File: config.mk
export PLATFORM = ihp-sg13g2
export DESIGN_NAME = regfile_write_arbiter_flat
export DESIGN_NICKNAME = d
export VERILOG_FILES = /design/src/rtl/regfile_write_arbiter_if.sv /design/src/rtl/regfile_write_arbiter.sv /design/src/flat_wrapper.sv
export SDC_FILE = /design/constraint.sdc
export NUM_CORES = 1
export LEC_CHECK = 0
export BUFFER_PORTS_ARGS = -buffer_cell sg13g2_buf_2
export CAP_MARGIN = 40
export CORE_ASPECT_RATIO = 1.25
export CORE_MARGIN = 20
export CORE_UTILIZATION = 55
export CTS_CLUSTER_SIZE = 7
export DETAILED_ROUTE_END_ITERATION = 8
export GPL_ROUTABILITY_DRIVEN = 1
export PLACE_DENSITY_LB_ADDON = 0.2
export REMOVE_ABC_BUFFERS = 1
export SLEW_MARGIN = 10
export SYNTH_ARGS = -nofsm -noshare
export SYNTH_HDL_FRONTEND = slang
export SYNTH_SLANG_ARGS = --single-unit
File: constraint.sdc
create_clock -name clk -period 2.2 [get_ports clk]
set_input_delay 0.44 -clock clk [delete_from_list [all_inputs] [get_ports clk]]
set_output_delay 0.44 -clock clk [all_outputs]
set_load 0.01 [all_outputs]
File: src/rtl/regfile_write_arbiter_if.sv
// rtl/regfile_write_arbiter_if.sv - requester and RegisterFile write-port bundle for the write arbiter
interface regfile_write_arbiter_if #(
  parameter int NREQ  = 4,
  parameter int WIDTH = 8,
  parameter int AW    = 3
);
  localparam int GW = (NREQ > 1) ? $clog2(NREQ) : 1;

  logic [NREQ-1:0]       req_valid;
  logic [NREQ-1:0]       req_lock;
  logic [NREQ*AW-1:0]    req_addr;
  logic [NREQ*WIDTH-1:0] req_data;
  logic [NREQ-1:0]       req_ready;
  logic                  wr_stall;
  logic                  we3;
  logic [AW-1:0]         wa3;
  logic [WIDTH-1:0]      wd3;
  logic [GW-1:0]         grant_id;
  logic                  zero_drop;
  logic                  locked;

  modport master (
    output req_valid, req_lock, req_addr, req_data, wr_stall,
    input  req_ready, we3, wa3, wd3, grant_id, zero_drop, locked
  );

  modport slave (
    input  req_valid, req_lock, req_addr, req_data, wr_stall,
    output req_ready, we3, wa3, wd3, grant_id, zero_drop, locked
  );
endinterface

File: src/rtl/regfile_write_arbiter.sv
// rtl/regfile_write_arbiter.sv - round-robin arbiter with lockable bursts for the RegisterFile write port
module regfile_write_arbiter #(
  parameter int NREQ    = 4,
  parameter int WIDTH   = 8,
  parameter int AW      = 3,
  parameter int LOCK_TO = 16
) (
  input  logic                   clk,
  input  logic                   rst_n,
  regfile_write_arbiter_if.slave bus
);
  localparam int GW = (NREQ > 1) ? $clog2(NREQ) : 1;
  localparam int CW = $clog2(LOCK_TO + 1);

  typedef enum logic {ST_ARB, ST_LOCKED} state_t;

  state_t           state, state_next;
  logic [GW-1:0]    owner, owner_next;
  logic [GW-1:0]    rr_ptr, rr_next;
  logic [CW-1:0]    lock_cnt, cnt_next;
  logic [NREQ-1:0]  ready;
  logic             accept;
  logic [GW-1:0]    acc_idx;
  logic [AW-1:0]    sel_addr;
  logic [WIDTH-1:0] sel_data;

  function automatic logic [GW-1:0] next_idx(input logic [GW-1:0] v);
    return (v == GW'(NREQ - 1)) ? '0 : v + 1'b1;
  endfunction

  // Grant is at most one-hot; a grant is an accept because ready implies valid.
  always_comb begin
    int scan;
    ready   = '0;
    accept  = 1'b0;
    acc_idx = '0;
    scan    = 0;
    if (rst_n && !bus.wr_stall) begin
      if (state == ST_LOCKED) begin
        if (bus.req_valid[owner]) begin
          ready[owner] = 1'b1;
          accept       = 1'b1;
          acc_idx      = owner;
        end
      end else begin
        for (int i = 0; i < NREQ; i++) begin
          scan = int'(rr_ptr) + i;
          if (scan >= NREQ) scan = scan - NREQ;
          if (!accept && bus.req_valid[scan]) begin
            ready[scan] = 1'b1;
            accept      = 1'b1;
            acc_idx     = GW'(scan);
          end
        end
      end
    end
  end

  assign sel_addr      = bus.req_addr[int'(acc_idx)*AW +: AW];
  assign sel_data      = bus.req_data[int'(acc_idx)*WIDTH +: WIDTH];
  assign bus.req_ready = ready;
  assign bus.locked    = (state == ST_LOCKED);

  always_comb begin
    state_next = state;
    owner_next = owner;
    rr_next    = rr_ptr;
    cnt_next   = lock_cnt;
    if (accept) begin
      rr_next  = next_idx(acc_idx);
      cnt_next = '0;
      if (bus.req_lock[acc_idx]) begin
        state_next = ST_LOCKED;
        owner_next = acc_idx;
      end else begin
        state_next = ST_ARB;
      end
    end else if (state == ST_LOCKED && !bus.wr_stall && !bus.req_valid[owner]) begin
      // Revoke an abandoned lock so the other requesters are not starved.
      if (lock_cnt == CW'(LOCK_TO - 1)) begin
        state_next = ST_ARB;
        rr_next    = next_idx(owner);
        cnt_next   = '0;
      end else begin
        cnt_next = lock_cnt + 1'b1;
      end
    end
  end

  always_ff @(posedge clk or negedge rst_n) begin
    if (!rst_n) begin
      state    <= ST_ARB;
      owner    <= '0;
      rr_ptr   <= '0;
      lock_cnt <= '0;
    end else begin
      state    <= state_next;
      owner    <= owner_next;
      rr_ptr   <= rr_next;
      lock_cnt <= cnt_next;
    end
  end

  // Writes to r0 are swallowed here and flagged, since r0 is hardwired in the RegisterFile.
  always_ff @(posedge clk or negedge rst_n) begin
    if (!rst_n) begin
      bus.we3       <= 1'b0;
      bus.wa3       <= '0;
      bus.wd3       <= '0;
      bus.grant_id  <= '0;
      bus.zero_drop <= 1'b0;
    end else begin
      bus.we3       <= accept && (sel_addr != '0);
      bus.zero_drop <= accept && (sel_addr == '0);
      if (accept) begin
        bus.wa3      <= sel_addr;
        bus.wd3      <= sel_data;
        bus.grant_id <= acc_idx;
      end
    end
  end
endmodule
File: src/flat_wrapper.sv
// flat-port wrapper written by rule: the top's interface ports become plain ports
module regfile_write_arbiter_flat 
#(
  parameter int NREQ    = 4,
  parameter int WIDTH   = 8,
  parameter int AW      = 3,
  parameter int LOCK_TO = 16
)
  (clk, rst_n, bus_req_valid, bus_req_lock, bus_req_addr, bus_req_data, bus_wr_stall, bus_req_ready, bus_we3, bus_wa3, bus_wd3, bus_grant_id, bus_zero_drop, bus_locked);
  regfile_write_arbiter_if #(.NREQ(NREQ), .WIDTH(WIDTH), .AW(AW)) bus_i ();
  input  logic clk;
  input  logic rst_n;
  input wire logic [$bits(bus_i.req_valid)-1:0] bus_req_valid;
  input wire logic [$bits(bus_i.req_lock)-1:0] bus_req_lock;
  input wire logic [$bits(bus_i.req_addr)-1:0] bus_req_addr;
  input wire logic [$bits(bus_i.req_data)-1:0] bus_req_data;
  input wire logic [$bits(bus_i.wr_stall)-1:0] bus_wr_stall;
  output wire logic [$bits(bus_i.req_ready)-1:0] bus_req_ready;
  output wire logic [$bits(bus_i.we3)-1:0] bus_we3;
  output wire logic [$bits(bus_i.wa3)-1:0] bus_wa3;
  output wire logic [$bits(bus_i.wd3)-1:0] bus_wd3;
  output wire logic [$bits(bus_i.grant_id)-1:0] bus_grant_id;
  output wire logic [$bits(bus_i.zero_drop)-1:0] bus_zero_drop;
  output wire logic [$bits(bus_i.locked)-1:0] bus_locked;
  assign bus_i.req_valid = bus_req_valid;
  assign bus_i.req_lock = bus_req_lock;
  assign bus_i.req_addr = bus_req_addr;
  assign bus_i.req_data = bus_req_data;
  assign bus_i.wr_stall = bus_wr_stall;
  assign bus_req_ready = bus_i.req_ready;
  assign bus_we3 = bus_i.we3;
  assign bus_wa3 = bus_i.wa3;
  assign bus_wd3 = bus_i.wd3;
  assign bus_grant_id = bus_i.grant_id;
  assign bus_zero_drop = bus_i.zero_drop;
  assign bus_locked = bus_i.locked;
  regfile_write_arbiter #(.NREQ(NREQ), .WIDTH(WIDTH), .AW(AW), .LOCK_TO(LOCK_TO)) u_core (.clk(clk), .rst_n(rst_n), .bus(bus_i));
endmodule
==> results of run 1 <==
how the worst min path moves through the flow:
stage,depth (start not counted),start,end
global route,2,u_core.lock_cnt[4],u_core.lock_cnt[4]
floorplan,2,u_core.lock_cnt[4],u_core.lock_cnt[4]
finish,2,u_core.lock_cnt[4],u_core.lock_cnt[4]
detailed placement,2,u_core.lock_cnt[4],u_core.lock_cnt[4]
global placement,2,u_core.lock_cnt[4],u_core.lock_cnt[4]
CTS,2,u_core.lock_cnt[4],u_core.lock_cnt[4]
cells in the final DEF, fill, tap and decap left out, types with 4 or more instances in the layout:
cell	n
sg13g2_nor2b_1	5
sg13g2_nor2_1	10
sg13g2_a22oi_1	10
sg13g2_a21oi_1	13
sg13g2_nand2_1	12
sg13g2_mux4_1	6
sg13g2_and2_1	5
sg13g2_buf_4	5
sg13g2_buf_1	17
sg13g2_dfrbpq_1	25
sg13g2_buf_2	76
sg13g2_nor3_1	5
sg13g2_mux2_1	20
sg13g2_a21o_1	4
sg13g2_inv_1	19
sg13g2_o21ai_1	16
flip-flops by register name (all words and copies together), names as in the netlist:
register,flops
u_core.bus.we3,1
u_core.rr_ptr,2
u_core.lock_cnt,5
u_core.owner,2
u_core.bus.locked,1
u_core.bus.grant_id,2
u_core.bus.zero_drop,1
u_core.bus.wd3,8
u_core.bus.wa3,3
worst max-delay path: stages:
cell and delay, ns:
sg13g2_buf_2 0.07, sg13g2_buf_1 0.12, sg13g2_nor2b_1 0.12, sg13g2_a22oi_1 0.08, sg13g2_o21ai_1 0.13, sg13g2_o21ai_1 0.08
sg13g2_buf_2 0.14, sg13g2_nor2_1 0.08, sg13g2_buf_2 0.09
power groups by stage:
stage | clock network, mW | registers [mW] | logic (mW)
global placement | 0 | 0.954 | 0.654
CTS | 0.195 | 0.951 | 0.663
global route | 0.216 | 0.966 | 0.718
detailed placement | 0 | 0.959 | 0.661
finish | 0.190 | 0.951 | 0.660
floorplan | 0 | 0.975 | 0.384
area by class of cell:
cell class / instances / area [um^2] / share of cell area
clock inverters: 3 / 16.33 / 0.004267
multi-input cells: 130 / 1613 / 0.4215
clock buffers: 5 / 72.58 / 0.01897
inverters: 16 / 87.09 / 0.02276
flip-flops and latches: 25 / 1225 / 0.3201
repair buffers: 93 / 812.9 / 0.2124
logic make-up (layout without fill, tap and decap cells):
| kind of cell | Yosys count | count (layout) | share of synthesized area |
|---|---|---|---|
| flops | 25 | 25 | 0.3869 |
| compound gates | 44 | 44 | 0.1380 |
| mux | 28 | 28 | 0.1995 |
| xor+xnor | 5 | 5 | 0.02293 |
| buf+inv | 26 | 117 | 0.1037 |
| simple gates | 53 | 53 | 0.1490 |
per-layer routing:
layer	up-vias	GRT usage	part of all wire
Metal1	851	-	-
Metal2	686	0.1780	0.52
Metal3	37	0.1169	0.45
Metal4	0	0	0.024
Metal5	-	0	0
==> results, run 1 <==
- For this block, the initial DRC count from the detailed router was slightly below 90.
- The number of cell instances on the worst register-to-register path is 9.
- The most critical setup path has its startpoint at bus_req_valid[2].
- Across the run, the number of max-cap violations was 0.
- Of the total power, combinational logic draws 0.366.
- The power density normalized to cell area is between 400 and 500 mW/mm^2.
- The count of synthesis-stage warnings from yosys is 1.
- The biggest area consumer among synthesized cells is sg13g2_dfrbpq_1.
- The count of clock tree sinks is 25.
- The average via count per standard cell is between 5 and 6.
- The critical path is of the input port to primary output type.
- The H-tree was split into 2 levels.
- The repair_antennas step left the layout with diodes totalling 0.
- The max-fanout violation count came to 0.
- The reported leakage power is around 120 nW.
- The first-pass iteration count of the detailed router is 4.
- The longest clock path from root to sink contains 2 buffers.
- The data arrival time of the worst path is around 1.4 ns.
- After synthesis the cells add up to 0.003166 mm^2.
- By area the synthesized netlist is led by sg13g2_dfrbpq_1, sg13g2_mux2_1, sg13g2_mux4_1.
- The finished cells cover 0.003827 mm^2.
- The first global-routing pass estimated ~10000 um of wire.
- The switching portion of total power is 0.2828.
- The worst slack after detailed placement is 0.2978 ns.
- In this run the critical register-to-register path is captured at u_core.bus.zero_drop.
- The effective utilization at floorplan is 0.5893.
- The relative contribution of the clock network to total power is 0.106.
- Of the cells placed in the final design, the portion with a size suffix greater than 1 is 0.3199.
- The count of boundary I/O pins is 75.
- The worst register-to-register path begins at u_core.rr_ptr[1].
- The peak fanout along the critical path is 7.
- The routed layout has about 1600 vias.
- The final design utilization is 0.7123.
- The slew at the pin with the worst max-slew slack is approximately 0.27 ns.
- For this run, the post-layout net count is 326.
- In this run the tool buffered the top-level ports with 74 buffer cells.
- The worst clock skew is between 0.005 and 0.006 ns.
- The most common cell in the synthesized netlist is sg13g2_dfrbpq_1.
- The required time of the worst setup path is between 1.5 and 2 ns.
- The total Metal4 wirelength after detailed routing is 172 um.
- The worst register-to-register path has a setup slack of between 0.5 and 0.6 ns.
- The most instantiated flip-flop cell in the synthesis netlist is sg13g2_dfrbpq_1.
- In the final routing, the length of wire on Metal2 measures approximately 3700 um.
- The clock tree from TritonCTS is built.
- IR analysis of the VDD net gives a maximum drop of 0.006502 V.
- Including well taps, the total number of placed cells is ~260.
- Setup violations remaining at the end of the flow were counted as 0.
- After clock tree synthesis, the clock-pin slew on the worst setup and hold paths is approximately 0.05 ns.
- The cell-internal power is 1.291 mW.
- The flow ran to the end, and the final reports show no timing, DRC or antenna violations.
- The share of the synthesized area in the top cell type is 0.3869.
- Global routing finished with a remaining overflow of 0.
- The total clock buffers created by CTS is 5.
- The tightest slew margin relative to the limit is 0.8917.
- The power consumption is about 1.8 mW.
- The die outline area is 0.01346 mm^2.
- The number of antenna violations at the first check in global routing is 0.
- In the finished design, the share of the clock period the worst path needs comes to 0.8149.
- Across all hold checks on the routed design, the worst slack comes to between 0.2 and 0.3 ns.
- Measured along the y axis, the die boundary spans roughly 120 um.
- The most critical setup path has its endpoint at bus_req_ready[3].
- The die boundary width is around 110 um.
- The number of hold buffers added after CTS was 0.
- The number of global-route vias before repair is 1537.
- The count of nets left with antenna violations once routing finished came out at 0.
- Dividing the detail-routed wire length by the instance count gives around 26 um.
- The distinct cell type count of the synthesized netlist is 32.
- The routability congestion estimate is between 0.5 and 0.6.
- In this run the post-CTS setup repair buffer count came out at 0.
- Summed over all layers, the routed wires come to 7096 um.
- In the synthesized netlist, the number of instances is roughly 180.
- The number of standard cells in the final layout excluding fillers is between 200 and 300.
- The element type at the critical path start is an input port.
- By count the netlist is led by sg13g2_dfrbpq_1, sg13g2_mux2_1, sg13g2_inv_1, sg13g2_o21ai_1, sg13g2_a21oi_1.
- The clock latency on the worst-skew pair is 0.20 ns.
- The filler cell count is approximately 250.
- After detailed placement, the total cell area comes to 0.003738 mm^2.
- In this run, synthesis produced a sequential element count of 25.
- The post-cts sizing count is 0.
- The analysis attributes to net switching a power of ~0.51 mW.
- The Metal3 wire length is approximately 3200 um.
- Setup repair after global routing left no endpoint under its margin.
- The cell chosen for the clock root is sg13g2_buf_4.
- For this run, the total global-route usage over all layers was measured as 0.07242.
- The floorplan has 21 rows.
- Averaged over all synthesized cells, the footprint is about 17 um^2.
- The class of the most critical hold timing path is flop to flop.
- The kind of end point of the critical path is a primary output.
- The flow inserted 0 tap cells.
- The setup slack of the critical path after layout is a little over 0.4 ns.
- In the routed design, unresolved DRC markers number 0.
- The estimated wirelength of the detail-placed design is approximately 6000 um.
- The proportion of power drawn by flip-flops and latches is 0.528.
- Derived from the worst setup path, the maximum achievable clock frequency is 0.5578 GHz.
- The clock period minus final worst setup slack is between 1.5 and 2 ns.
- The count of final max-slew check failures came to 0.
- The standard cell core area is approximately 0.0054 mm^2.
- Entering global routing, the biggest net connects 9 pins.
- The area growth from synthesis to layout is 20.86%.
- After routing, the total negative slack on setup checks comes to 0 ns.
- The final hold violation count was 0.
- The sequential element share of the synthesized area is 0.3869.
Note: power is estimated with default switching activity, not from simulation.
==> run 2, diff against run 1 <==
--- a/config.mk
+++ b/config.mk
@@ -9,7 +9,7 @@
 export CAP_MARGIN = 40
 export CORE_ASPECT_RATIO = 1.25
 export CORE_MARGIN = 20
-export CORE_UTILIZATION = 55
+export CORE_UTILIZATION = 51
 export CTS_CLUSTER_SIZE = 7
 export DETAILED_ROUTE_END_ITERATION = 8
 export GPL_ROUTABILITY_DRIVEN = 1
==> constraint.sdc (replaced) <==
create_clock -name clk -period 1.7 [get_ports clk]
set_input_delay 0.34 -clock clk [delete_from_list [all_inputs] [get_ports clk]]
set_output_delay 0.34 -clock clk [all_outputs]
set_load 0.01 [all_outputs]
==> run 2 against run 1 <==
  * Utilization decreased by 4.1 points
  * Cell count increased by 1.5%
  * Power increased by 31%
  * Highest routed layer unchanged
  * Die area increased by 5.1%
  * Sequential power increased by 29%
  * Critical path depth unchanged
  * Via count decreased by 1.1%
==> results, run 2 (synthesis gave the netlist of run 1 again) <==
- The initial DRC count is 66 (was 87).
- The power consumption is 2.366 mW (was 1.800 mW).
- The clock tree from TritonCTS was built (unchanged).
- The class of the most critical hold timing path is flop to flop (unchanged).
- The slew at the pin with the worst max-slew slack is 0.2210 ns (was 0.2715 ns).
- The total clock buffers created by CTS came to 5 (unchanged).
- The estimated wirelength of the detail-placed design is 6176 um (was 6036 um).
- The cell depth of the worst hold path is 2 (unchanged).
- The tightest slew margin relative to the limit is 0.9119 (was 0.8917).
- The count of final max-slew check failures was 0 (unchanged).
- The wire length reported by the detailed router is 7295 um (was 7096 um).
- The max-fanout violation count is 0 (unchanged).
- The effective utilization at floorplan was 0.5433 (was 0.5893).
- The cell count after placement is 267 (was 264).
- The filler cell count is 291 (was 252).
- The highest layer used for signal routing is Metal4 (unchanged).
- The worst clock skew is 0.003734 ns (was 0.005565 ns).
- The summed negative setup slack over all endpoints came to 0 ns (unchanged).
- The storage element area came to 0.001225 mm^2 (unchanged).
- The worst-case vdd ir drop is 0.003245 V (was 0.006502 V).
- The number of failing setup endpoints in the final timing report is 0 (unchanged).
- The power density normalized to cell area is 604.8 mW/mm^2 (was 470.5 mW/mm^2).
- The peak fanout along the critical path is 8 (was 7).
- The total vias in the final route is 1557 (was 1574).
- The flip-flop count of the largest register after layout is 8 (unchanged).
- The overall routing resource usage came to 0.07036 (was 0.07242).
- The count of clock tree sinks was 25 (unchanged).
- The routability congestion estimate is 0.5745 (was 0.5077).
- The reported max-cap violation count was 0 (unchanged).
- The number of antenna violations at the first check in global routing is 0 (unchanged).
- The layout cell share with drive strength beyond 1 was 0.3297 (was 0.3199).
- The antenna diode count is 0 (unchanged).
- The first-pass GRT wire length is 10840 um (was 10440 um).
- The clock slew seen by the registers of the worst setup and hold paths is 0.05 ns (about the same).
- The final worst-path cycle share is 0.9376.
- The post-route Metal2 wirelength is 3985 um (was 3712 um).
- The total overflow reported by the global router is 0 (unchanged).
- The die boundary width is 110.5 um (was 107.9 um).
- The area growth from synthesis to layout is 23.55% (was 20.86%).
- RSZ-0062 raised after global routing: no (unchanged).
- The number of global-route vias before repair is 1621 (was 1537).
- Most frequent cells in the layout: sg13g2_buf_2, sg13g2_dfrbpq_1, sg13g2_mux2_1, sg13g2_inv_1, sg13g2_buf_1 (unchanged).
- The layout net count is 330 (was 326).
- The standard cell core area is 0.005828 mm^2 (was 0.005372 mm^2).
- The number of cell instances on the worst register-to-register path is 9 (unchanged).
- The CTS H-tree depth came to 2 (unchanged).
- The number of nets still failing antenna checks after routing came to 0 (unchanged).
- The maximum buffer depth of the clock tree is 2 (unchanged).
- The total area of multi-input combinational cells was 0.001613 mm^2 (unchanged).
- The die outline area is 0.01415 mm^2 (was 0.01346 mm^2).
- Outcome: finished, final reports clean (unchanged).
- The Metal3 wire length came to 3051 um (was 3212 um).
- The required time of the worst setup path came to 1.77 ns (was 1.76 ns).
- Registers with the highest flip-flop counts: u_core.bus.wd3 (8), u_core.lock_cnt (5), u_core.bus.wa3 (3) (unchanged).
- The cell chosen for the clock root is sg13g2_buf_4 (unchanged).
- The first-pass iteration count of the detailed router is 4 (unchanged).
- The number of design rule violations left after detail routing was 0 (unchanged).
- The vertical die dimension is 128.1 um (was 124.8 um).
- The maximum number of pins on one net before global-route repair is 9 (unchanged).
- The number of standard cells in the final layout excluding fillers was 276 (was 272).
- The register containing the most flip-flops in the final layout is u_core.bus.wd3 (unchanged).
- The maximum clock frequency is 0.6274 GHz.
- The total Metal4 wirelength after detailed routing came to 258 um (was 172 um).
- The critical path start-end classification is flop to flop (was input port to primary output).
- The average via count per standard cell was 5.641 (was 5.787).
- The data arrival time of the worst path is 1.67 ns (was 1.35 ns).
- Counting I/O delays and the setup requirement, the final critical path takes roughly 1.6 ns.
- The clock latency on the worst-skew pair is 0.19 ns (was 0.20 ns).
- The reported leakage power is 145.7 nW (was 122.2 nW).
- The final hold violation count is 0 (unchanged).
- The hold buffer count at CTS is 0 (unchanged).
- The number of tap instances is 0 (unchanged).
- The total of buffers placed on input and output ports is 74 (unchanged).
- The most frequent standard cell in the layout excluding fill and tap cells is sg13g2_buf_2 (unchanged).
- The count of boundary I/O pins is 75 (unchanged).
- The element type at the critical path start is a flop (was input port).
- The total number of placement rows is 22 (was 21).
- The detail-routed net length per standard cell is 26.43 um (was 26.09 um).
- The kind of end point of the critical path is a flop (was primary output).
[run 2: cell count changes in the layout (fill, tap and decap cells not counted)]
cell          before  now
sg13g2_buf_8       0    3
sg13g2_buf_4       5    6
[run 2: timing repair]
action,4_1_cts,5_1_grt
setup buffers,0,1
gates resized for setup,0,1
setup endpoints to repair,0,1
[run 2: layer usage]
metal / vias up / global-route usage
Metal5: - / 0
Metal3: 38 / 0.1047
Metal2: 664 / 0.1874
Metal4: 0 / 0.001755
Metal1: 855 / -
[run 2: worst paths after layout]
| kind | start | end | slack (ns) |
|---|---|---|---|
| setup / recovery | u_core.owner[1] | u_core.bus.wd3[7] | 0.11 |
| hold / removal | u_core.lock_cnt[4] | u_core.lock_cnt[4] | 0.28 |
| setup reg to reg | u_core.owner[1] | u_core.bus.wd3[7] | 0.11 |
| hold reg to reg | u_core.lock_cnt[4] | u_core.lock_cnt[4] | 0.28 |
| max in group asynchronous | rst_n | u_core.bus.wd3[3] | 0.68 |
| min in group asynchronous | rst_n | u_core.rr_ptr[1] | 0.37 |
[run 2: area by class of cell]
cell class	count	share of cell area
multi-input cells	130	0.4123
flip-flops and latches	25	0.3131
clock buffers	5	0.01855
clock inverters	3	0.004174
inverters	16	0.02226
repair buffers	97	0.2296
[run 2: metrics by stage]
| stage | util | hold slack (ns) | setup WS (ns) | area, um^2 |
|---|---|---|---|---|
| 2_1_floorplan | - | 0.2464 | -0.4310 | 2925 |
| 3_3_place_gp | 0.6538 | 0.2563 | 0.07515 | 3810 |
| 3_5_place_dp | 0.6538 | 0.2636 | 0.02859 | 3810 |
| 4_1_cts | 0.6691 | 0.2766 | 0.1070 | 3899 |
| 5_1_grt | 0.6712 | 0.3059 | 0.01206 | 3912 |
| 6_report | 0.6712 | 0.2768 | 0.1062 | 3912 |
[run 2: worst max-delay path, cell delays in order, from the launching register on]
cell and delay [ns]:
sg13g2_dfrbpq_1 0.31, sg13g2_mux2_2 0.23, sg13g2_nand3_1 0.05, sg13g2_o21ai_1 0.08, sg13g2_o21ai_1 0.15, sg13g2_buf_8 0.12, sg13g2_buf_1 0.19, sg13g2_mux2_1 0.21
sg13g2_a22oi_1 0.09, sg13g2_o21ai_1 0.05
[run 2: report_power, final]
group	switching, mW	internal, mW
combinational	0.416	0.475
clock	0.131	0.114
sequential	0.117	1.11
total	0.665	1.70
==> run 3, diff against run 2 <==
--- a/config.mk
+++ b/config.mk
@@ -7,9 +7,11 @@
 export LEC_CHECK = 0
 export BUFFER_PORTS_ARGS = -buffer_cell sg13g2_buf_2
 export CAP_MARGIN = 40
+export CELL_PAD_IN_SITES_DETAIL_PLACEMENT = 1
+export CELL_PAD_IN_SITES_GLOBAL_PLACEMENT = 1
 export CORE_ASPECT_RATIO = 1.25
 export CORE_MARGIN = 20
-export CORE_UTILIZATION = 51
+export CORE_UTILIZATION = 39
 export CTS_CLUSTER_SIZE = 7
 export DETAILED_ROUTE_END_ITERATION = 8
 export GPL_ROUTABILITY_DRIVEN = 1
==> run 3 against run 2 <==
  * Flip-flop and latch count did not move
  * Cell count rose by 4.0%
  * Via count rose by 5.8%
  * Utilization fell by 14 points
  * Largest cell class unchanged
  * Power rose by 2.7%
  * Clock skew rose by 0.00055 ns
  * Sequential share of layout area fell by 0.67 points
==> results, run 3 (synthesis gave the netlist of run 1 again) <==
- Outcome: finished, final reports clean (unchanged).
- The first-pass GRT wire length is 13020 um (was 10840 um).
- The count of clock tree sinks was 25 (unchanged).
- The post-route Metal2 wirelength is 4868 um (was 3985 um).
- The total overflow reported by the global router is 0 (unchanged).
- The layout net count is 341 (was 330).
- The overall routing resource usage is 0.07099 (was 0.07036).
- The storage element area is 0.001225 mm^2 (unchanged).
- The estimated wirelength of the detail-placed design is 7439 um (was 6176 um).
- The part of the total power dissipated in combinational logic was 0.387 (was 0.377).
- The peak fanout along the critical path was 8 (unchanged).
- The standard cell core area was 0.007575 mm^2 (was 0.005828 mm^2).
- The maximum number of pins on one net before global-route repair is 9 (unchanged).
- The maximum clock frequency is 0.6400 GHz (was 0.6274 GHz).
- The most frequent standard cell in the layout excluding fill and tap cells is sg13g2_buf_2 (unchanged).
- The post-place instance area is 0.003906 mm^2 (was 0.003810 mm^2).
- The worst slack after detailed placement is -0.07062 ns (was 0.02859 ns).
- The data arrival time of the worst path came to 1.65 ns (was 1.67 ns).
- The first-pass iteration count of the detailed router was 4 (unchanged).
- The clock tree from TritonCTS is built (unchanged).
- The Metal3 wire length is 3667 um (was 3051 um).
- The filler cell count is 549 (was 291).
- The class of the most critical hold timing path is flop to flop (unchanged).
- The total number of placement rows came to 25 (was 22).
- The area growth from synthesis to layout is 26.25% (was 23.55%).
- The worst-case vdd ir drop is 0.008055 V (was 0.003245 V).
- The detail-routed net length per standard cell came to 29.98 um (was 26.43 um).
- The switching portion of total power is 0.2941 (was 0.2810).
- The tightest slew margin relative to the limit is 0.9189 (was 0.9119).
- The hold buffer count at CTS is 0 (unchanged).
- The antenna diode count is 0 (unchanged).
- The count of final max-slew check failures is 0 (unchanged).
- The final worst-path cycle share is 0.9191 (was 0.9376).
- The kind of end point of the critical path was a flop (unchanged).
- The initial DRC count is 98 (was 66).
- The required time of the worst setup path is 1.79 ns (was 1.77 ns).
- The maximum buffer depth of the clock tree came to 2 (unchanged).
- The CTS H-tree depth is 2 (unchanged).
- The total clock buffers created by CTS is 5 (unchanged).
- The proportion of power drawn by flip-flops and latches came to 0.509 (was 0.519).
- The vertical die dimension is 140.7 um (was 128.1 um).
- The final hold violation count is 0 (unchanged).
- The effective utilization at floorplan is 0.4180 (was 0.5433).
- The total vias in the final route is 1647 (was 1557).
- The number of design rule violations left after detail routing came to 0 (unchanged).
- The die boundary width is 120.6 um (was 110.5 um).
- The total of buffers placed on input and output ports is 74 (unchanged).
- Most frequent cells in the layout: sg13g2_buf_2, sg13g2_buf_1, sg13g2_dfrbpq_1, sg13g2_mux2_1, sg13g2_inv_1 (was sg13g2_buf_2, sg13g2_dfrbpq_1, sg13g2_mux2_1, sg13g2_inv_1, sg13g2_buf_1).
- The number of tap instances is 0 (unchanged).
- The cell-internal power was 1.714 mW (was 1.701 mW).
- The critical path start-end classification is flop to flop (unchanged).
- The power density normalized to cell area came to 607.6 mW/mm^2 (was 604.8 mW/mm^2).
- The routability congestion estimate is 0.4906 (was 0.5745).
- The number of global-route vias before repair is 1821 (was 1621).
- The number of failing setup endpoints in the final timing report is 0 (unchanged).
- The count of boundary I/O pins is 75 (unchanged).
- The layout cell share with drive strength beyond 1 is 0.3275 (was 0.3297).
- The average via count per standard cell is 5.739 (was 5.641).
- The relative contribution of the clock network to total power is 0.104 (about the same).
- The clock slew seen by the registers of the worst setup and hold paths is 0.05 ns (about the same).
- The total Metal4 wirelength after detailed routing is 68 um (was 258 um).
- Registers with the highest flip-flop counts: u_core.bus.wd3 (8), u_core.lock_cnt (5), u_core.bus.wa3 (3) (unchanged).
- The total area of multi-input combinational cells is 0.001613 mm^2 (unchanged).
- The setup slack of the critical path after layout is 0.1375 ns (was 0.1062 ns).
- The number of nets still failing antenna checks after routing is 0 (unchanged).
- The reported leakage power came to 218.5 nW (was 145.7 nW).
- The design area is 0.003997 mm^2 (was 0.003912 mm^2).
- The slew at the pin with the worst max-slew slack is 0.2034 ns (was 0.2210 ns).
- The cell chosen for the clock root was sg13g2_buf_4 (unchanged).
- The register containing the most flip-flops in the final layout is u_core.bus.wd3 (unchanged).
- The max-fanout violation count was 0 (unchanged).
- The flip-flop count of the largest register after layout is 8 (unchanged).
- The clock latency on the worst-skew pair is 0.20 ns (was 0.19 ns).
- The reported max-cap violation count is 0 (unchanged).
- The number of antenna violations at the first check in global routing is 0 (unchanged).
- The die outline area is 0.01697 mm^2 (was 0.01415 mm^2).
- The worst clock skew is 0.004282 ns (was 0.003734 ns).
- The net switching power is 0.7143 mW (was 0.6648 mW).
- The worst hold slack is 0.2914 ns (was 0.2768 ns).
- The wire length reported by the detailed router is 8604 um (was 7295 um).
- The clock period minus final worst setup slack is 1.562 ns (was 1.594 ns).
- RSZ-0062 raised after global routing: no (unchanged).
- The power consumption is 2.429 mW (was 2.366 mW).
- The element type at the critical path start is a flop (unchanged).
## run 3: cell types whose count changed in the layout (fill, tap and decap cells not counted), sizes merged
cell	change
buf	+11
## run 3: worst max-delay path, cell delays in order, from the launching register on
cell and delay, ns:
sg13g2_dfrbpq_1 0.29, sg13g2_buf_1 0.12, sg13g2_nand2_1 0.09, sg13g2_nand3_1 0.07, sg13g2_a21oi_1 0.09, sg13g2_o21ai_1 0.12, sg13g2_buf_4 0.14, sg13g2_buf_2 0.16
sg13g2_mux2_1 0.20, sg13g2_a22oi_1 0.11, sg13g2_o21ai_1 0.06
## run 3: path summary, 6_finish.rpt
| kind | start | to | slack (ns) | cells after the start |
|---|---|---|---|---|
| setup / recovery | u_core.rr_ptr[1] | u_core.bus.wd3[7] | 0.14 | 10 |
| hold / removal | u_core.lock_cnt[4] | u_core.lock_cnt[4] | 0.29 | 2 |
| setup reg to reg | u_core.rr_ptr[1] | u_core.bus.wd3[7] | 0.14 | 10 |
| hold reg to reg | u_core.lock_cnt[4] | u_core.lock_cnt[4] | 0.29 | 2 |
| max in group asynchronous | rst_n | u_core.rr_ptr[0] | 0.60 | 4 |
| min in group asynchronous | rst_n | u_core.bus.locked | 0.36 | 1 |
## run 3: cell type report
cell class / instances / share of cell area
flip-flops and latches: 25 / 0.3064
clock inverters: 3 / 0.004085
inverters: 16 / 0.02179
multi-input cells: 130 / 0.4035
clock buffers: 5 / 0.01816
repair buffers: 108 / 0.2460
## run 3: what timing repair did
| item | in CTS | in global routing |
|---|---|---|
| hold endpoints to repair | 0 | 0 |
| setup endpoints to repair | 0 | 4 |
| setup buffers | 0 | 0 |
| gates resized for setup | 0 | 1 |
## run 3: layer usage
layer,global-route usage,share of wire,up-vias
Metal1,-,-,876
Metal2,0.1888,0.57,756
Metal3,0.1046,0.43,15
Metal4,0,0.0079,0
Metal5,0,0,-
## run 3: power groups by stage
stage               registers, mW  clock network [mW]  logic (mW)
floorplan                    1.26                   0       0.496
finish                       1.24               0.252       0.939
global placement             1.24                   0       0.918
detailed placement           1.25                   0       0.947
global route                 1.26               0.284        1.03
CTS                          1.24               0.258       0.947
## run 3: metrics by stage
step | std cells | utilization | setup TNS (ns)
after floorplan | 171 | - | -4.534
after global placement | 279 | 0.5157 | 0
after detailed placement | 279 | 0.5157 | -0.1851
after CTS | 287 | 0.5274 | 0
after global routing | 287 | 0.5277 | 0
final | 287 | 0.5277 | 0
